Note: the PDK is modified. The flow below ran on IHP SG13G2 with a modified .lib file, in which the cells' delays, pin capacitances and power were randomly rescaled. The results are therefore not those of the original IHP SG13G2. The other PDK files (.lef, .gds, wire RC) are unchanged.

**src/rtl/expr_recognizer.sv**
```systemverilog
// Streaming recognizer for ASCII arithmetic expressions: multi-digit operands,
// + - * / operators and bounded parenthesis nesting, one byte per qualified edge.
module expr_recognizer #(
  parameter int DIGIT_MAX = 4,
  parameter int MAX_DEPTH = 3,
  parameter int CNT_W     = 8,
  localparam int DW       = ($clog2(MAX_DEPTH + 1) > 1) ? $clog2(MAX_DEPTH + 1) : 1
) (
  input  logic             clk,
  input  logic             clr,
  input  logic [7:0]       in,
  input  logic             in_valid,
  output logic             out,
  output logic             err,
  output logic [DW-1:0]    depth,
  output logic [CNT_W-1:0] num_cnt
);

  typedef enum logic [3:0] {
    S_START = 4'b0001,
    S_NUM   = 4'b0010,
    S_CLOSE = 4'b0100,
    S_ERR   = 4'b1000
  } state_t;

  state_t           state_reg, state_next;
  logic [3:0]       dcnt_reg, dcnt_next;
  logic [DW-1:0]    depth_reg, depth_next;
  logic [CNT_W-1:0] cnt_reg, cnt_next;

  logic is_digit, is_op, is_lpar, is_rpar;
  logic can_open, can_close, digit_room;

  assign is_digit = (in >= 8'd48) && (in <= 8'd57);
  assign is_op    = (in == 8'd43) || (in == 8'd45) || (in == 8'd42) || (in == 8'd47);
  assign is_lpar  = (in == 8'd40);
  assign is_rpar  = (in == 8'd41);

  // With MAX_DEPTH=0 can_open is constant 0, so '(' always errors.
  assign can_open   = (MAX_DEPTH > 0) && (int'(depth_reg) < MAX_DEPTH);
  assign can_close  = (depth_reg != '0);
  assign digit_room = (int'(dcnt_reg) < DIGIT_MAX);

  always_comb begin
    state_next = state_reg;
    dcnt_next  = dcnt_reg;
    depth_next = depth_reg;
    cnt_next   = cnt_reg;
    case (state_reg)
      S_START: begin
        if (in_valid) begin
          if (is_digit) begin
            state_next = S_NUM;
            dcnt_next  = 4'd1;
            if (cnt_reg != {CNT_W{1'b1}}) cnt_next = cnt_reg + CNT_W'(1);
          end else if (is_lpar && can_open) begin
            depth_next = depth_reg + DW'(1);
          end else begin
            state_next = S_ERR;
          end
        end
      end
      S_NUM: begin
        if (in_valid) begin
          if (is_digit && digit_room) begin
            dcnt_next = dcnt_reg + 4'd1;
          end else if (is_op) begin
            state_next = S_START;
            dcnt_next  = 4'd0;
          end else if (is_rpar && can_close) begin
            state_next = S_CLOSE;
            dcnt_next  = 4'd0;
            depth_next = depth_reg - DW'(1);
          end else begin
            state_next = S_ERR;
          end
        end
      end
      S_CLOSE: begin
        if (in_valid) begin
          if (is_op) begin
            state_next = S_START;
          end else if (is_rpar && can_close) begin
            depth_next = depth_reg - DW'(1);
          end else begin
            state_next = S_ERR;
          end
        end
      end
      S_ERR: state_next = S_ERR;
      // Corrupted encodings recover even when no byte is presented.
      default: state_next = S_START;
    endcase
  end

  always_ff @(posedge clk or posedge clr) begin
    if (clr) begin
      state_reg <= S_START;
      dcnt_reg  <= 4'd0;
      depth_reg <= '0;
      cnt_reg   <= '0;
    end else begin
      state_reg <= state_next;
      dcnt_reg  <= dcnt_next;
      depth_reg <= depth_next;
      cnt_reg   <= cnt_next;
    end
  end

  assign out     = ((state_reg == S_NUM) || (state_reg == S_CLOSE)) && (depth_reg == '0);
  assign err     = (state_reg == S_ERR);
  assign depth   = depth_reg;
  assign num_cnt = cnt_reg;

endmodule

```
**config.mk**
```make
export PLATFORM = ihp-sg13g2
export DESIGN_NAME = expr_recognizer
export DESIGN_NICKNAME = d
export VERILOG_FILES = /design/src/rtl/expr_recognizer.sv
export SDC_FILE = /design/constraint.sdc
export NUM_CORES = 1
export LEC_CHECK = 0
export BUFFER_PORTS_ARGS = -buffer_cell sg13g2_buf_2
export CAP_MARGIN = 20
export CORE_MARGIN = 30
export CORE_UTILIZATION = 45
export CTS_CLUSTER_DIAMETER = 120
export DETAILED_ROUTE_END_ITERATION = 8
export LIB_FILES = /design/modified/sg13g2_stdcell_typ_1p20V_25C.lib
export PLACE_DENSITY = 0.73
export SKIP_LAST_GASP = 1
export SLEW_MARGIN = 20
export SYNTH_ARGS = -nofsm -noshare
export SYNTH_HDL_FRONTEND = slang
export SYNTH_SLANG_ARGS = --single-unit
```
**constraint.sdc**
```tcl
create_clock -name clk -period 0.94 [get_ports clk]
set_clock_uncertainty 0.15 [all_clocks]
set_input_delay 0.047 -clock clk [delete_from_list [all_inputs] [get_ports clk]]
set_output_delay 0.047 -clock clk [all_outputs]
set_load 0.1 [all_outputs]
```
**ihp-sg13g2_excerpts/config.mk**
```make
# Some lines of ihp-sg13g2/config.mk
# The design's config.mk overrides what is set with ?=.
export DONT_USE_CELLS += \
sg13g2_lgcp_1 \
sg13g2_sighold \
sg13g2_slgcp_1 \
sg13g2_dfrbp_2
export IO_PLACER_V ?= Metal2
export IO_PLACER_H ?= Metal3
export MIN_ROUTING_LAYER    ?= Metal2
export MAX_ROUTING_LAYER    ?= Metal5
```
**ihp-sg13g2_excerpts/tech.lef**
```lef
# Some lines of ihp-sg13g2/lef/sg13g2_tech.lef
LAYER Metal1
  TYPE ROUTING ;
  DIRECTION HORIZONTAL ;
  PITCH 0.42 ;
  WIDTH 0.16 ;
END Metal1
LAYER Metal2
  TYPE ROUTING ;
  DIRECTION VERTICAL ;
  PITCH 0.48 ;
  WIDTH 0.20 ;
END Metal2
LAYER Metal3
  TYPE ROUTING ;
  DIRECTION HORIZONTAL ;
  PITCH 0.42 ;
  WIDTH 0.20 ;
END Metal3
LAYER Metal4
  TYPE ROUTING ;
  DIRECTION VERTICAL ;
  PITCH 0.48 ;
  WIDTH 0.20 ;
END Metal4
LAYER Metal5
  TYPE ROUTING ;
  DIRECTION HORIZONTAL ;
  PITCH 0.42 ;
  WIDTH 0.20 ;
END Metal5
# Some lines of ihp-sg13g2/lef/sg13g2_stdcell.lef
SITE CoreSite
  CLASS CORE ;
  SIZE 0.48 BY 3.78 ;
END CoreSite
```
**ihp-sg13g2_excerpts/setRC.tcl**
```tcl
# Some lines of ihp-sg13g2/setRC.tcl
# Resistance in kohm and capacitance in pF, per um of wire. Final timing uses extracted values instead.
set_layer_rc -layer Metal2 -resistance 2.53519E-03 -capacitance 1.69121E-04
set_layer_rc -layer Metal3 -resistance 1.54329E-03 -capacitance 1.82832E-04
set_layer_rc -layer Metal4 -resistance 6.31424E-04 -capacitance 1.66454E-04
set_layer_rc -layer Metal5 -resistance 6.84051E-04 -capacitance 8.57431E-05
set_wire_rc -signal -resistance 2.07259E-03 -capacitance 1.73072E-04
set_wire_rc -clock -resistance 2.48603E-03 -capacitance 1.44812E-04
```
**ihp-sg13g2_excerpts/modified/cells.lib**
```liberty
/* modified .lib (not the original values) */
/* An excerpt, not the whole library; the values are the modified ones that the flow read. It holds,
   for a selection of cell families, the type with the most total area after synthesis (run 1). It
   also covers part of the worst setup path after layout (run 1). Delay tables are given for some
   arcs of that path, cut to the rows and columns near its slews and loads. Where several tables fit
   an arc's edges, the slowest sets its delay; tables that set no delay on this path are left out.
   The other tables are samples, cut to their first index points. Other cells, attributes and tables
   are omitted. */
/* /design/modified/sg13g2_stdcell_typ_1p20V_25C.lib (modified) */
library (sg13g2_stdcell_typ_1p20V_25C) {
  delay_model : table_lookup;
  capacitive_load_unit (1,pf);
  leakage_power_unit : "1pW";
  time_unit : "1ns";
  voltage_unit : "1V";
  nom_voltage : 1.2;
  power_lut_template (POWER_7x7ds1) {
    variable_1 : input_transition_time;
    variable_2 : total_output_net_capacitance;
  }
  lu_table_template (TIMING_DELAY_7x7ds1) {
    variable_1 : input_net_transition;
    variable_2 : total_output_net_capacitance;
  }
  power_lut_template (passive_POWER_7x1ds1) {
    variable_1 : input_transition_time;
  }
  cell (sg13g2_a21oi_1) {
    area : 9.072;
    cell_leakage_power : 141.951;
    pin (Y) {
      direction : "output";
      function : "!((A1*A2)+B1)";
      internal_power () {
        related_pin : "B1";
        rise_power (POWER_7x7ds1) {
          index_1 ("0.0186, 0.0966");
          index_2 ("0.001, 0.0234, 0.039");
          values ( \
            "0.00187406, 0.00224798, 0.00221348", \
            "0.00182439, 0.00204001, 0.00208015" \
          );
        }
      }
    }
    pin (A1) {
      direction : "input";
      capacitance : 0.0022303;
    }
    pin (A2) {
      direction : "input";
      capacitance : 0.00225662;
    }
    pin (B1) {
      direction : "input";
      capacitance : 0.00212993;
    }
  }
  cell (sg13g2_a221oi_1) {
    area : 14.5152;
    pin (Y) {
      direction : "output";
      function : "!((A1*A2)+(B1*B2)+C1)";
      timing () {
        related_pin : "A2";
        timing_sense : negative_unate;
        timing_type : combinational;
        when : "(A1 * B1 * !B2 * !C1)";
        cell_rise (TIMING_DELAY_7x7ds1) {
          index_1 ("0.0186, 0.0966, 0.174");
          index_2 ("0.001, 0.0234");
          values ( \
            "0.110318, 0.295999", \
            "0.138466, 0.325317", \
            "0.157588, 0.347096" \
          );
        }
      }
    }
    pin (A1) {
      direction : "input";
      capacitance : 0.00219525;
    }
    pin (A2) {
      direction : "input";
      capacitance : 0.00222183;
    }
    pin (B1) {
      direction : "input";
      capacitance : 0.00216415;
    }
    pin (B2) {
      direction : "input";
      capacitance : 0.00223524;
    }
    pin (C1) {
      direction : "input";
      capacitance : 0.00211337;
    }
  }
  cell (sg13g2_and4_1) {
    area : 14.5152;
    cell_leakage_power : 94.1836;
    pin (X) {
      direction : "output";
      function : "(A*B*C*D)";
      timing () {
        related_pin : "A";
        timing_sense : positive_unate;
        timing_type : combinational;
        cell_rise (TIMING_DELAY_7x7ds1) {
          index_1 ("0.0186, 0.0966");
          index_2 ("0.001, 0.0234, 0.039");
          values ( \
            "0.067132, 0.116023, 0.142909", \
            "0.0848774, 0.134174, 0.161011" \
          );
        }
      }
    }
    pin (A) {
      direction : "input";
      capacitance : 0.00215649;
    }
    pin (B) {
      direction : "input";
      capacitance : 0.00227117;
    }
    pin (C) {
      direction : "input";
      capacitance : 0.00226698;
    }
    pin (D) {
      direction : "input";
      capacitance : 0.00227423;
    }
  }
  cell (sg13g2_buf_1) {
    area : 7.2576;
    cell_leakage_power : 65.087;
    pin (X) {
      direction : "output";
      function : "A";
      timing () {
        related_pin : "A";
        timing_sense : positive_unate;
        timing_type : combinational;
        cell_rise (TIMING_DELAY_7x7ds1) {
          index_1 ("0.0186, 0.0966, 0.174");
          index_2 ("0.001, 0.0234, 0.039, 0.0648");
          values ( \
            "0.0263415, 0.061117, 0.0842122, 0.122334", \
            "0.0439764, 0.0790908, 0.102224, 0.140286", \
            "0.0550076, 0.0905129, 0.113602, 0.151728" \
          );
        }
      }
    }
    pin (A) {
      direction : "input";
      capacitance : 0.00178808;
    }
  }
  cell (sg13g2_dfrbpq_1) {
    area : 48.9888;
    cell_leakage_power : 357.361;
    pin (Q) {
      direction : "output";
      function : "IQ";
      timing () {
        related_pin : "CLK";
        timing_sense : non_unate;
        timing_type : rising_edge;
        cell_rise (TIMING_DELAY_7x7ds1) {
          index_1 ("0.0186, 0.0966");
          index_2 ("0.001, 0.0234, 0.039");
          values ( \
            "0.0859716, 0.121856, 0.14568", \
            "0.106636, 0.142836, 0.166724" \
          );
        }
      }
    }
    pin (CLK) {
      direction : "input";
      capacitance : 0.00271429;
      internal_power () {
        rise_power (passive_POWER_7x1ds1) {
          index_1 ("0.0186, 0.0966");
          values ( \
            "0.00673855, 0.0065029" \
          );
        }
      }
    }
    pin (D) {
      direction : "input";
      capacitance : 0.00139123;
    }
    pin (RESET_B) {
      direction : "input";
      capacitance : 0.00498493;
    }
    ff (IQ,IQN) {
      clear : "RESET_B'";
      clocked_on : "CLK";
      next_state : "D";
    }
  }
  cell (sg13g2_inv_1) {
    area : 5.4432;
    cell_leakage_power : 39.692;
    pin (Y) {
      direction : "output";
      function : "!(A)";
      timing () {
        related_pin : "A";
        timing_sense : negative_unate;
        timing_type : combinational;
        cell_rise (TIMING_DELAY_7x7ds1) {
          index_1 ("0.0186, 0.0966, 0.174");
          index_2 ("0.001, 0.0234, 0.039");
          values ( \
            "0.0115162, 0.0475423, 0.0717567", \
            "0.0223067, 0.0713322, 0.0965115", \
            "0.0276972, 0.0901768, 0.118293" \
          );
        }
      }
    }
    pin (A) {
      direction : "input";
      capacitance : 0.00206456;
    }
  }
  cell (sg13g2_mux2_1) {
    area : 18.144;
    cell_leakage_power : 145.34;
    pin (X) {
      direction : "output";
      function : "(!S*A0)+(S*A1)";
      timing () {
        related_pin : "A0";
        timing_sense : positive_unate;
        timing_type : combinational;
        cell_rise (TIMING_DELAY_7x7ds1) {
          index_1 ("0.0186, 0.0966, 0.174");
          index_2 ("0.001, 0.0234, 0.039");
          values ( \
            "0.0762072, 0.144328, 0.187146", \
            "0.110464, 0.178905, 0.221816", \
            "0.133775, 0.203078, 0.246127" \
          );
        }
      }
    }
    pin (A0) {
      direction : "input";
      capacitance : 0.00191858;
    }
    pin (A1) {
      direction : "input";
      capacitance : 0.00199038;
    }
    pin (S) {
      direction : "input";
      capacitance : 0.00348471;
    }
  }
  cell (sg13g2_nand2_1) {
    area : 7.2576;
    cell_leakage_power : 82.0581;
    pin (Y) {
      direction : "output";
      function : "!(A*B)";
      timing () {
        related_pin : "B";
        timing_sense : negative_unate;
        timing_type : combinational;
        cell_fall (TIMING_DELAY_7x7ds1) {
          index_1 ("0.0186, 0.0966, 0.174");
          index_2 ("0.001, 0.0234");
          values ( \
            "0.0315548, 0.115358", \
            "0.053725, 0.148554", \
            "0.0665741, 0.176723" \
          );
        }
      }
    }
    pin (A) {
      direction : "input";
      capacitance : 0.00196243;
    }
    pin (B) {
      direction : "input";
      capacitance : 0.00202512;
    }
  }
  cell (sg13g2_nor3_1) {
    area : 9.072;
    cell_leakage_power : 119.806;
    pin (Y) {
      direction : "output";
      function : "!(A+B+C)";
      timing () {
        related_pin : "A";
        timing_sense : negative_unate;
        timing_type : combinational;
        cell_rise (TIMING_DELAY_7x7ds1) {
          index_1 ("0.0186, 0.0966, 0.174");
          index_2 ("0.001, 0.0234, 0.039");
          values ( \
            "0.055272, 0.198433, 0.296742", \
            "0.0736848, 0.218148, 0.316765", \
            "0.0848671, 0.233772, 0.332543" \
          );
        }
      }
      internal_power () {
        related_pin : "C";
        rise_power (POWER_7x7ds1) {
          index_1 ("0.0186, 0.0966");
          index_2 ("0.001, 0.0234, 0.039");
          values ( \
            "0.00337175, 0.00374265, 0.00373534", \
            "0.00321853, 0.00349913, 0.00351625" \
          );
        }
      }
    }
    pin (A) {
      direction : "input";
      capacitance : 0.0027701;
    }
    pin (B) {
      direction : "input";
      capacitance : 0.00278048;
    }
    pin (C) {
      direction : "input";
      capacitance : 0.00266686;
    }
  }
  cell (sg13g2_o21ai_1) {
    area : 9.072;
    cell_leakage_power : 120.308;
    pin (Y) {
      direction : "output";
      function : "!((A1+A2)*B1)";
      timing () {
        related_pin : "A1";
        timing_sense : negative_unate;
        timing_type : combinational;
        cell_rise (TIMING_DELAY_7x7ds1) {
          index_1 ("0.0186, 0.0966");
          index_2 ("0.001, 0.0234, 0.039");
          values ( \
            "0.0347576, 0.116286, 0.172112", \
            "0.0495811, 0.133137, 0.189109" \
          );
        }
      }
    }
    pin (A1) {
      direction : "input";
      capacitance : 0.00337155;
    }
    pin (A2) {
      direction : "input";
      capacitance : 0.0033406;
    }
    pin (B1) {
      direction : "input";
      capacitance : 0.00320963;
    }
  }
  cell (sg13g2_or4_1) {
    area : 14.5152;
    cell_leakage_power : 152.654;
    pin (X) {
      direction : "output";
      function : "(A+B+C+D)";
      timing () {
        related_pin : "D";
        timing_sense : positive_unate;
        timing_type : combinational;
        cell_fall (TIMING_DELAY_7x7ds1) {
          index_1 ("0.0186, 0.0966");
          index_2 ("0.001, 0.0234");
          values ( \
            "0.0900589, 0.145561", \
            "0.106609, 0.162337" \
          );
        }
      }
    }
    pin (A) {
      direction : "input";
      capacitance : 0.00196677;
    }
    pin (B) {
      direction : "input";
      capacitance : 0.00189783;
    }
    pin (C) {
      direction : "input";
      capacitance : 0.00187294;
    }
    pin (D) {
      direction : "input";
      capacitance : 0.00181054;
    }
  }
  cell (sg13g2_xnor2_1) {
    area : 14.5152;
    cell_leakage_power : 183.081;
    pin (Y) {
      direction : "output";
      function : "!(A^B)";
    }
    pin (A) {
      direction : "input";
      capacitance : 0.00393525;
    }
    pin (B) {
      direction : "input";
      capacitance : 0.00356182;
    }
  }
  cell (sg13g2_xor2_1) {
    area : 14.5152;
    pin (X) {
      direction : "output";
      function : "(A^B)";
      timing () {
        related_pin : "B";
        timing_sense : positive_unate;
        timing_type : combinational;
        when : "!A";
        cell_rise (TIMING_DELAY_7x7ds1) {
          index_1 ("0.0966, 0.174");
          index_2 ("0.001, 0.0234");
          values ( \
            "0.0668909, 0.149207", \
            "0.0803048, 0.162669" \
          );
        }
      }
    }
    pin (A) {
      direction : "input";
      capacitance : 0.00402169;
    }
    pin (B) {
      direction : "input";
      capacitance : 0.00359493;
    }
  }
}
```
# results with the modified .lib
Word level (Yosys, flattened, before mapping)
Cells that the tools add are included.
Cells by class
  add/subtract/negate cells: 4
  multipliers: 0
  divide/modulo/power cells: 0
  magnitude comparators: 4
  equal/unequal tests: 21
  shift operators: 0
  muxes and demuxes: 27
  bitwise operators: 0
  reductions and logical operators: 17
Operator list (count)
  $mux 4: 16
  $eq 8x6->1 const B: 6
  $mux 2: 8
  $pmux 4 s4: 1
  $ne 2x2->1 const B: 7
  $add 8x1->8 const B: 1
  $ge 8x6->1 const B: 1
  $le 8x6->1 const B: 1
  $ne 8x8->1 const B: 1
  $pmux 4 s2: 1
  $reduce_and 7->1: 1
  $ne 3x3->1 const B: 2
  $pmux 2 s3: 1
  $reduce_and 6->1: 1
  $logic_and 1x1->1: 5
  $reduce_and 5->1: 1
  $add 4x1->4 const B: 1
  $eq 4x1->1 const B: 1
  $eq 4x2->1 const B: 1
  $eq 4x3->1 const B: 1
  $eq 4x4->1 const B: 1
  $logic_or 1x1->1: 4
  $lt 4x3->1 const B: 1
  $ne 4x4->1 const B: 1
  other kinds (7): 8
Storage, ports and cells
  bits in registers: 18
  bits in latches: 0
  bits in writable memories: 0
  ROM bits: 0
  bits of input ports: 11
  output and inout bits: 12
  word-level logic and storage cells: 77
  memories kept: 0

Logic depth before layout (Yosys ltp)
Gate-level depths: netlist (run 1).
  depth after elaboration: 8
  depth in mapped cells: 6
  mapped depth without buffers: 5

Least setup slack after synthesis (run 1)
No wires, ideal clock.
  path kind: register -> register
  start: register state_reg[0]
  end: register state_reg[0]
  setup time: 0.065 ns
  data arrival time: 1.125 ns
  required time: 0.725 ns
  path slack: -0.399 ns
  cell stages (with the launch flop): 5
  path buffers: 0
  clock period less this slack: 1.339 ns
  cells stage by stage: dfrbpq_1 -> nand2_1 -> nor3_1 -> or3_2 -> mux2_1
Between the ends
  elaborated cells between the ends (all ways): 12
  classes of those cells: eq/ne (10); mux (1); reduce/logical (1)
RTL lines
  from (decl): line 26  | state_t state_reg, state_next;
  from (signal assigned): line 103  | state_reg <= state_next;
  $eq 4x4->1
  net err: line 14  | output logic err,
  $pmux 4 s4: line 49  | case (state_reg)
The timed path passes the listed nets, and every way through them passes these cells.
A chain may end at the register's enable or synchronous reset.

Worst setup path after layout (run 1)
  start: register state_reg[2]
  end: register depth_reg[1], in the netlist depth[1]
Between the ends
  word-level cells in the longest chain between the ends: 3
  elaborated cells between the ends (all ways): 12
  classes of those cells: eq/ne (9); mux (1); reduce/logical (2)
RTL lines
  $eq 4x1->1, or another cell as far along: line 49
  $ne 2x2->1 (no line) or $reduce_bool 3->1 (tied branches)
  $reduce_and 7->1 (no line)
  to (signal assigned): line 105  | depth_reg <= depth_next;
  to (decl): line 28  | logic [DW-1:0] depth_reg, depth_next;
Parallel ways exist; a longest one is shown, timed or not.

Use of the excerpt's cells after synthesis (run 1)
Instances and area
  dfrbpq_1: count 17, total area 832.8 µm²
  a21oi_1: count 9, total area 81.6 µm²
  nor3_1: count 8, total area 72.6 µm²
  xnor2_1: count 5, total area 72.6 µm²
  xor2_1: count 5, total area 72.6 µm²
  o21ai_1: count 7, total area 63.5 µm²
  nand2_1: count 8, total area 58.1 µm²
  mux2_1: count 3, total area 54.4 µm²
  and4_1: count 3, total area 43.5 µm²
  or4_1: count 3, total area 43.5 µm²
  inv_1: count 5, total area 27.2 µm²
  a221oi_1: count 1, total area 14.5 µm²
  buf_1: count 2, total area 14.5 µm²
  types not in the excerpt (17): count 38, total area 404.6 µm²
  all cells: count 114, total area 1856.1 µm²

Slew, load and delay along the final worst setup path (run 1)
Extracted parasitics: loads include the wires, and delays are computed at the effective capacitance, not at the whole load.
Start of the path
  path kind: register -> register
  clock arrival at the launching flip-flop: 0.0934 ns
Arcs
  dfrbpq_1: arc CLK->Q, transitions rise->rise, input wire delay 0.0000 ns, input transition 0.0304 ns, load capacitance 0.0109 pF, arc delay 0.1049 ns
  buf_1: arc A->X, transitions rise->rise, input wire delay 0.0002 ns, input transition 0.0294 ns, load capacitance 0.0246 pF, arc delay 0.0654 ns
  xor2_1: arc A->X, transitions rise->rise, input wire delay 0.0001 ns, input transition 0.0564 ns, load capacitance 0.0084 pF, arc delay 0.0845 ns
  nand2_1: arc B->Y, transitions rise->fall, input wire delay 0.0001 ns, input transition 0.0604 ns, load capacitance 0.0062 pF, arc delay 0.0640 ns
  or4_1: arc D->X, transitions fall->fall, input wire delay 0.0001 ns, input transition 0.0483 ns, load capacitance 0.0071 pF, arc delay 0.1114 ns
  a221oi_1: arc A2->Y, transitions fall->rise, input wire delay 0.0001 ns, input transition 0.0341 ns, load capacitance 0.0071 pF, arc delay 0.1667 ns
  xor2_1: arc B->X, transitions rise->rise, input wire delay 0.0001 ns, input transition 0.1436 ns, load capacitance 0.0024 pF, arc delay 0.0803 ns
End of the path
  data arrival time: 0.7711 ns
  required time: 0.8200 ns
  path slack: 0.0490 ns

# results with the modified .lib
==> results of run 1 <==
-- worst register-to-register path, stage by stage (launching register included) --
cell and delay (ns):
dfrbpq_1 0.10, buf_1 0.07, xor2_1 0.08, nand2_1 0.06, or4_1 0.11, a221oi_1 0.17
xor2_1 0.08
-- kinds of logic after synthesis --
kind of cell | share of synthesized area, %
mux | 4.01
compound gates | 11.3
simple gates | 29.7
xor+xnor | 7.82
flops | 44.9
buf+inv | 2.25
-- area by class of cell --
| cell class | instances | area [um^2] |
|---|---|---|
| inverters | 5 | 27.2 |
| fillers | 222 | 1550 |
| repair buffers | 39 | 345 |
| clock buffers | 8 | 88.9 |
| flip-flops and latches | 17 | 838 |
| multi-input cells | 90 | 1010 |
-- synth_stat cells --
cell	instances	share of area (%)
a21o_1	2	1.4
a21oi_1	9	4.4
a21oi_2	1	0.78
a221oi_1	1	0.78
a22oi_1	1	0.58
and2_1	4	2.0
and4_1	3	2.3
buf_1	2	0.78
dfrbpq_1	17	45
inv_1	5	1.5
mux2_1	3	2.9
mux2_2	1	1.1
nand2_1	8	3.1
nand2b_1	6	2.9
nand3_1	5	2.4
nand3b_1	1	0.68
nand4_1	4	2.3
nor2_1	2	0.78
nor2_2	2	1.2
nor2b_1	2	0.98
nor3_1	8	3.9
nor4_1	1	0.59
nor4_2	1	1.2
o21ai_1	7	3.4
or2_1	3	1.5
or3_1	1	0.68
or3_2	1	0.78
or4_1	3	2.3
xnor2_1	5	3.9
xor2_1	5	3.9
-- through the flow --
step	utilization [%]	hold WS, ns
after floorplan	-	0.0000839
after global placement	56.0	-0.00129
after detailed placement	56.0	0.00649
after CTS	59.4	0.00280
after global routing	59.8	0.0193
final	59.8	0.0101
-- placed cells by master, fill, tap and decap left out, types with 4 or more instances in the layout --
cell type,n
buf_2,29
dfrbpq_1,14
buf_1,13
a21oi_1,8
nand2_1,8
o21ai_1,7
nand2b_1,6
inv_1,5
nand3_1,5
nor3_1,5
xor2_1,5
xnor2_1,5
and2_1,4
nand4_1,4
-- metal layers --
metal | vias up | share of wire [%]
Metal5 | - | 0
Metal4 | 0 | 3.7
Metal1 | 509 | -
Metal3 | 30 | 35
Metal2 | 450 | 62
-- power breakdown --
group | internal, mW | switching, mW | total, mW
Sequential | 0.733 | 0.0982 | 0.832
Clock | 0.159 | 0.173 | 0.332
Combinational | 0.230 | 0.507 | 0.738
Total | 1.12 | 0.779 | 1.90
-- worst paths after layout --
kind / from / to / slack (ns) / cells after the start
setup reg to reg: state_reg[2] / depth[1] / 0.05 / 6
min in group asynchronous: clr / num_cnt[7] / 0.12 / 3
hold reg to reg: num_cnt[5] / num_cnt[5] / 0.01 / 1
max in group asynchronous: clr / num_cnt[2] / 0.38 / 4
hold / removal: num_cnt[5] / num_cnt[5] / 0.01 / 1
setup / recovery: state_reg[2] / depth[1] / 0.05 / 6
-- repair_timing --
item | 4_1_cts | 5_1_grt
gates cloned | 0 | 0
hold endpoints to repair | 6 | 0
endpoints found under the setup margin | 1 | 8
pin swaps | 1 | 5
setup buffers | 1 | 0
gates resized for setup | 0 | 4
hold buffers | 2 | 0
==> results.sh, run 1 <==
export IMPL_synth_nets=125
export IMPL_initial_utilization_pct=48.1
export IMPL_dieArea_um2=15400
export IMPL_required_ns=0.82
export IMPL_drv_cap=0
export IMPL_final_setup_worst_slack_ns=0.0490
export IMPL_drt_wirelength_per_cell_um=24.9
export IMPL_core_area_um2=3860
export IMPL_fmax_mhz=1120
export IMPL_syn2layout_area_growth_pct=24.3
export IMPL_cp_top_family="compound AO/OA/AOI/OAI gates"
export IMPL_instances_no_fill=159
export IMPL_use_metal3_pct=4.38
export IMPL_status="complete, no violations"
export IMPL_cp_slowest_stage_delay_ns=0.17
export IMPL_cts_root_buffer="buf_2"
export IMPL_hold_path_class="reg -> reg"
export IMPL_dp_cells=148
export IMPL_ys_seq_elements=17
export IMPL_cts_tree="done"
export IMPL_dr_wl_metal3_mm=1.37
export IMPL_critical_path_slowest_cell="a221oi_1"
export IMPL_viasPerCell=6.22
export IMPL_rsz0062_at_grt="no"
export IMPL_critPathLaunchType="flip-flop"
export IMPL_top_usage_layer="Metal2"
export IMPL_cp_max_fo=6
export IMPL_syn_inst=114
export IMPL_p_total_mw=1.90
export IMPL_vdd_ir_drop_max_v=0.00536
export IMPL_grt_max_degree=9
export IMPL_h_tree_depth=2
export IMPL_cts_buffers=5
export IMPL_grt_use_total_pct=3.63
export IMPL_fin_nets=169
export IMPL_crit_type="reg -> reg"
export IMPL_grt_pass1_wl_mm=6.18
export IMPL_synth_cell_type_count=30
export IMPL_gp_routability_congestion=0.463
export IMPL_leakage_nw=79.9
export IMPL_grt_pass1_vias=980
export IMPL_taps=0
export IMPL_hold_viol=0
export IMPL_synth_area_um2=1860
export IMPL_dp_final_hpwl_mm=3.04
export IMPL_via_count=989
export IMPL_drt_iter0_markers=52
export IMPL_largest_register_ffs=8
export IMPL_slew_headroom_pct=94.3
export IMPL_yosys_warnings=1
export IMPL_overflow=0
export IMPL_worst_ep_arrival_time_ns=0.77
export IMPL_dp_slack_ns=0.00758
export IMPL_yosysSeqAreaShare_pct=44.9
export IMPL_fin_setup_tns_ns=0
export IMPL_gr_usage_metal2_pct=10.8
export IMPL_cp_end_kind="flip-flop"
export IMPL_wl_metal4_um=145
export IMPL_setup_viol=0
export IMPL_cts_sink_count=17
export IMPL_antenna_found_initial=0
export IMPL_first_pass_iters=4
export IMPL_drc=0
export IMPL_antenna_left=0
export IMPL_fin_crit_sh_pct=94.8
export IMPL_wl_metal2_mm=2.44
export IMPL_clkTransAtPathRegs_ns=0.03
export IMPL_path_cells="buf_1 -> xor2_1 -> nand2_1 -> or4_1 -> a221oi_1 -> xor2_1"
export IMPL_maxSlewViolCount=0
export IMPL_powerDensity_nw_per_um2=824
export IMPL_use_metal4_pct=0.0881
export IMPL_fin_area_um2=2310
export IMPL_tightest_slew_ns=0.144
export IMPL_chipHeight_um=124
export IMPL_antenna_diode_count=0
export IMPL_drv_fanout=0
export IMPL_io_buffers=22
export IMPL_routed_wl_mm=3.95
export IMPL_cts_buffer_depth=2
export IMPL_die_w_um=124
export IMPL_rows=16
export IMPL_postSynthAreaPerCell_um2=16.3
export IMPL_period_needed_ns=0.891
export IMPL_worst_path_most_repeated_cell="xor2_1"
export IMPL_insertion_delay_ns=0.09
export IMPL_drive_above_1_share_pct=28.3
export IMPL_cp_num_buf_inv=1
export IMPL_dpl_cell_area_um2=2160
export IMPL_ios=23
Power figures use the tool's default switching activity.
==> run 2: changes to the inputs <==
CORE_UTILIZATION = 30   (was 45)
PLACE_DENSITY = 0.54   (was 0.73)
# results with the modified .lib
==> run 2 against run 1 <==
Critical path depth decreased by 1. Total power increased by 2.2%. Global-route usage decreased by 0.85 points. Fmax increased by 1.8%. Worst hold slack got worse by 0.0061 ns. Count of clock-buffer cells in the layout unchanged. Cell count increased by 1.9%. Flip-flop and latch count unchanged.
==> results.sh, run 2 (synthesis gave the netlist of run 1 again) <==
export IMPL_cts_sink_count=17
export IMPL_hold_viol=0
export IMPL_fin_crit_sh_pct=93.1
export IMPL_post_route_util_pct=39.6
export IMPL_fmax_mhz=1140
export IMPL_grt_pass1_wl_mm=6.18
export IMPL_worst_ep_arrival_time_ns=0.75
export IMPL_gr_usage_metal2_pct=7.68
export IMPL_fin_area_um2=2340
export IMPL_dp_cells=150
export IMPL_p_sw_mw=0.759
export IMPL_crit_type="reg -> reg"
export IMPL_antenna_left=0
export IMPL_required_ns=0.81
export IMPL_tightest_slew_ns=0.138
export IMPL_top_usage_layer="Metal2"
export IMPL_worstRegToRegCells=5
export IMPL_cp_end_kind="flip-flop"
export IMPL_use_metal3_pct=3.91
export IMPL_p_sw_share_pct=39.1
export IMPL_setup_viol=0
export IMPL_antenna_found_initial=0
export IMPL_drc=0
export IMPL_leakage_nw=172
export IMPL_routed_wl_mm=3.81
export IMPL_drive_above_1_share_pct=25.3
export IMPL_insertion_delay_ns=0.09
export IMPL_p_clk_share_pct=19.7
export IMPL_drv_fanout=0
export IMPL_initial_utilization_pct=31.4
export IMPL_period_needed_ns=0.876
export IMPL_p_int_mw=1.18
export IMPL_maxSlewViolCount=0
export IMPL_slew_headroom_pct=94.5
export IMPL_status="complete, no violations"
export IMPL_io_buffers=22
export IMPL_vdd_ir_drop_max_v=0.0116
export IMPL_antenna_diode_count=0
export IMPL_h_tree_depth=2
export IMPL_rsz0062_at_grt="no"
export IMPL_dp_final_hpwl_mm=3.16
export IMPL_largest_register_ffs=8
export IMPL_die_w_um=139
export IMPL_post_cts_resized=0
export IMPL_mostFrequentLayoutCells="buf_2 (23), buf_1 (17), dfrbpq_1 (15), a21oi_1 (9)"
export IMPL_chipHeight_um=139
export IMPL_grt_use_total_pct=2.79
export IMPL_drt_iter0_markers=28
export IMPL_fin_nets=172
export IMPL_cp_top_family="simple AND/OR/NAND/NOR gates"
export IMPL_first_pass_iters=4
export IMPL_clkTransAtPathRegs_ns=0.02
export IMPL_cts_buffer_depth=2
export IMPL_cts_tree="done"
export IMPL_gp_routability_congestion=0.477
export IMPL_dieArea_um2=19200
export IMPL_fillers=399
export IMPL_powerDensity_nw_per_um2=830
export IMPL_cp_slowest_stage_delay_ns=0.17
export IMPL_hold_path_class="reg -> reg"
export IMPL_hold_slack_ns=0.00395
export IMPL_cp_startpoint="state_reg[3]"
export IMPL_ios=23
export IMPL_grt_max_degree=9
export IMPL_cts_root_buffer="buf_4"
export IMPL_core_area_um2=5910
export IMPL_power_frac_comb_pct=37.4
export IMPL_syn2layout_area_growth_pct=26.1
export IMPL_r2r_end="state_reg[2]"
export IMPL_cp_max_fo=5
export IMPL_cp_num_buf_inv=0
export IMPL_rows=20
export IMPL_path_depth=5
export IMPL_overflow=0
export IMPL_r2r_start="state_reg[3]"
export IMPL_layout_commonest_cell="buf_2"
export IMPL_grt_pass1_vias=997
export IMPL_p_seq_share_pct=42.9
export IMPL_endpoint="state_reg[2]"
export IMPL_critPathLaunchType="flip-flop"
export IMPL_path_cells="nand2b_1 -> or4_1 -> a21oi_1 -> or3_1 -> mux2_2"
export IMPL_taps=0
export IMPL_dpl_cell_area_um2=2180
export IMPL_drt_wirelength_per_cell_um=23.5
export IMPL_cts_buffers=5
export IMPL_instances_no_fill=162
export IMPL_r2r_slack_ns=0.06
export IMPL_use_metal4_pct=0
export IMPL_viasPerCell=5.76
export IMPL_via_count=933
export IMPL_critical_path_slowest_cell="mux2_2"
export IMPL_drv_cap=0
## run 2: changes by cell type in the layout (fill, tap and decap cells not counted)
cell	change
dfrbpq_2	-1
nor3_2	-1
dfrbpq_1	+1
buf_2	-6
buf_1	+4
a21oi_2	-1
buf_4	+5
a21oi_1	+1
nor3_1	+1
## run 2: repair_timing
action                                  in CTS  in global routing
setup buffers                                0                  2
endpoints found under the setup margin       0                  4
endpoints found under the hold margin        8                  0
hold buffers                                 2                  0
## run 2: worst min-delay path by stage
stage,from,to,depth (start not counted)
2_1_floorplan,dcnt_reg[1],dcnt_reg[1],2
5_1_grt,num_cnt[4],num_cnt[4],1
3_3_place_gp,num_cnt[3],num_cnt[3],1
3_5_place_dp,num_cnt[3],num_cnt[3],1
6_report,num_cnt[3],num_cnt[3],1
4_1_cts,num_cnt[3],num_cnt[3],1
## run 2: final cells by class
| type | instances | area (um^2) | area share (%) |
|---|---|---|---|
| repair buffers | 42 | 365 | 15.6 |
| inverters | 5 | 27.2 | 1.16 |
| multi-input cells | 90 | 996 | 42.6 |
| flip-flops and latches | 17 | 836 | 35.7 |
| clock buffers | 8 | 116 | 4.96 |
## run 2: power groups by stage
stage	sequential, mW	clock (mW)	combinational [mW]
finish	0.833	0.383	0.727
detailed placement	0.837	0	0.719
global placement	0.830	0	0.722
CTS	0.835	0.399	0.727
global route	0.852	0.426	0.782
floorplan	1.05	0	0.318
## run 2: through the flow
stage | power (mW) | setup TNS [ns] | worst slack [ns]
after floorplan | 1.37 | -0.0313 | -0.0313
after global placement | 1.55 | 0 | 0.0645
after detailed placement | 1.56 | 0 | 0.0637
after CTS | 1.96 | 0 | 0.0596
after global routing | 2.06 | 0 | 0.00232
final | 1.94 | 0 | 0.0645
## run 2: per-layer routing
layer,up-vias,wire length (um)
Metal1,518,-
Metal2,409,2330
Metal3,6,1450
Metal4,0,21
Metal5,-,0
==> run 3: changes to the inputs <==
ABC_AREA = 1   (was default)
BUFFER_PORTS_ARGS = default   (was -buffer_cell sg13g2_buf_2)
CAP_MARGIN = 0   (was 20)
DONT_BUFFER_PORTS = 1   (was default)
PLACE_DENSITY = 0.49   (was 0.54)
# results with the modified .lib
==> run 3 against run 2 <==
Critical path depth rose by 2. Global-route usage down 0.15 points. Worst setup slack got worse by 0.019 ns. Area after synthesis is 7.9% higher. Register-to-register slack better by 0.05 ns. Synthesized cell count grew 31%. Worst hold slack worse by 0.0023 ns. Fmax shrank 2.1%.
==> results.sh, run 3 <==
export IMPL_status="complete, no violations"
export IMPL_grt_pass1_vias=1016
export IMPL_overflow=0
export IMPL_regArea_um2=833
export IMPL_wl_metal4_um=16
export IMPL_setup_viol=0
export IMPL_clkTransAtPathRegs_ns=0.02
export IMPL_syn_inst=149
export IMPL_h_tree_depth=2
export IMPL_chipHeight_um=142
export IMPL_grt_pass1_wl_mm=5.94
export IMPL_via_count=964
export IMPL_hold_viol=0
export IMPL_p_seq_share_pct=40.0
export IMPL_dieArea_um2=20100
export IMPL_wl_metal2_mm=2.28
export IMPL_fin_nets=192
export IMPL_drc=0
export IMPL_post_route_util_pct=36.9
export IMPL_fillers=418
export IMPL_p_total_mw=1.97
export IMPL_ys_seq_elements=17
export IMPL_fin_setup_tns_ns=0
export IMPL_ios=23
export IMPL_yosysTopAreaCellShare_pct=41.6
export IMPL_dp_final_hpwl_mm=3.05
export IMPL_drive_above_1_share_pct=14.8
export IMPL_rows=21
export IMPL_leakage_nw=198
export IMPL_p_sw_mw=0.837
export IMPL_gp_routability_congestion=0.460
export IMPL_taps=0
export IMPL_path_cells="dlygate4sd3_1 -> inv_1 -> nand3_1 -> nor2_1 -> dlygate4sd3_1 -> nand2_1 -> o21ai_1"
export IMPL_postSynthAreaPerCell_um2=13.4
export IMPL_viasPerCell=5.30
export IMPL_p_int_mw=1.13
export IMPL_cp_max_fo=4
export IMPL_cts_root_buffer="buf_4"
export IMPL_hold_path_class="in -> reg"
export IMPL_multi_input_area_um2=1000
export IMPL_powerDensity_nw_per_um2=830
export IMPL_tightest_slew_ns=0.256
export IMPL_cts_sink_count=17
export IMPL_antenna_found_initial=0
export IMPL_antenna_left=0
export IMPL_synth_flop_cell="dfrbpq_1"
export IMPL_cp_end_kind="flip-flop"
export IMPL_synth_top_area_cell="dfrbpq_1"
export IMPL_synth_top_cells_by_count="o21ai_1 (28), inv_1 (26), nand2_1 (19)"
export IMPL_synth_cell_type_count=22
export IMPL_drt_iter0_markers=43
export IMPL_dr_wl_metal3_mm=1.38
export IMPL_worst_path_most_repeated_cell="dlygate4sd3_1"
export IMPL_insertion_delay_ns=0.09
export IMPL_first_pass_iters=4
export IMPL_power_frac_comb_pct=40.7
export IMPL_cp_slowest_stage_delay_ns=0.21
export IMPL_synth_area_um2=2000
export IMPL_fin_crit_sh_pct=95.2
export IMPL_worst_ep_arrival_time_ns=0.77
export IMPL_yosysSeqAreaShare_pct=41.6
export IMPL_r2r_start="state_reg[0]"
export IMPL_synth_area_top_cells="dfrbpq_1 (42%), o21ai_1 (13%), inv_1 (7.1%)"
export IMPL_maxSlewViolCount=0
export IMPL_cts_tree="done"
export IMPL_routed_wl_mm=3.67
export IMPL_synth_nets=160
export IMPL_grt_max_degree=9
export IMPL_critical_path_slowest_cell="dlygate4sd3_1"
export IMPL_antenna_diode_count=0
export IMPL_mostFrequentLayoutCells="o21ai_1 (28), inv_1 (26), nand2_1 (19), dfrbpq_1 (17), buf_1 (16)"
export IMPL_synth_most_common_cell="o21ai_1"
export IMPL_p_sw_share_pct=42.4
export IMPL_drv_cap=0
export IMPL_critPathLaunchType="primary input"
export IMPL_layout_commonest_cell="o21ai_1"
export IMPL_core_area_um2=6440
export IMPL_vdd_ir_drop_max_v=0.00303
export IMPL_rsz0062_at_grt="no"
export IMPL_cts_buffer_depth=2
export IMPL_period_needed_ns=0.895
export IMPL_p_clk_share_pct=19.3
export IMPL_required_ns=0.81
export IMPL_die_w_um=142
export IMPL_crit_type="in -> reg"
export IMPL_grt_use_total_pct=2.64
export IMPL_cp_startpoint="in[4]"
export IMPL_cts_buffers=5
export IMPL_drt_wirelength_per_cell_um=20.2
export IMPL_hp_start="in[3]"
export IMPL_largest_register_ffs=8
export IMPL_drv_fanout=0
export IMPL_slew_headroom_pct=89.8
export IMPL_fmax_mhz=1120
export IMPL_yosys_warnings=1
export IMPL_syn2layout_area_growth_pct=18.7
export IMPL_initial_utilization_pct=31.1
export IMPL_io_buffers=0
[run 3: cell types whose count changed after synthesis, sizes merged, moves of 4 or more]
cell,before,now
inv,5,28
o21ai,7,28
nand2,8,28
nor2,4,13
a21oi,10,2
nand2b,6,0
mux2,4,0
[run 3: worst paths after layout]
kind	slack [ns]	end	depth (start not counted)
setup / recovery	0.05	state_reg[2]	7
hold / removal	0.002	state_reg[0]	5
setup reg to reg	0.11	num_cnt[3]	9
hold reg to reg	0.01	state_reg[2]	2
max in group asynchronous	0.38	num_cnt[1]	3
min in group asynchronous	0.13	num_cnt[5]	2
[run 3: cell families (layout without fill, tap and decap cells)]
kind of cell	after synthesis	in the layout	share of synthesized area [%]
xor gates and xnor gates	10	10	7.25
buffers and inverters	29	62	8.51
DFF	17	17	41.6
AOI/OAI and AO/OA	31	31	14.2
and+or+nand+nor	62	62	28.4
[run 3: layout make-up]
cell class | instances | area share (%)
Multi-Input combinational cell | 103 | 42.1
Sequential cell | 17 | 35.0
Timing Repair Buffer | 26 | 11.5
Inverter | 28 | 6.56
Clock buffer | 8 | 4.89
[run 3: metal layers]
metal   GRT usage, %  share of wire (%)  up-vias
Metal1             -                  -      546
Metal2          7.27                 62      412
Metal3          3.69                 37        6
Metal4             0               0.44        0
Metal5             0                  0        -
[run 3: timing repair]
action,CTS,global route
resized for setup,0,0
setup buffers,0,2
hold endpoints to repair,17,0
hold buffers,9,0
setup endpoints to repair,0,1
[run 3: stage by stage]
step / worst slack (ns) / cells / hold WS (ns) / instance area (um^2)
global route: 0.000479 / 182 / 0.0193 / 2380
CTS: 0.0458 / 180 / 0.00164 / 2360
detailed placement: 0.0991 / 163 / 0.0123 / 2100
finish: 0.0454 / 182 / 0.00169 / 2380
floorplan: 0.0427 / 149 / -0.00347 / 2000
global placement: 0.116 / 163 / 0.0105 / 2100
[run 3: worst max-delay path, delay by kind of cell]
kind	cells	cell delay (ns)
AO/OA/AOI/OAI	1	0.04
buffers and inverters	3	0.42
AND/OR/NAND/NOR	3	0.26
[run 3: power groups by stage]
stage	clock (mW)	sequential, mW	combinational [mW]
after floorplan	0	1.04	0.404
after global placement	0	0.788	0.792
after detailed placement	0	0.793	0.795
after CTS	0.388	0.789	0.817
after global routing	0.422	0.798	0.894
final	0.380	0.788	0.804
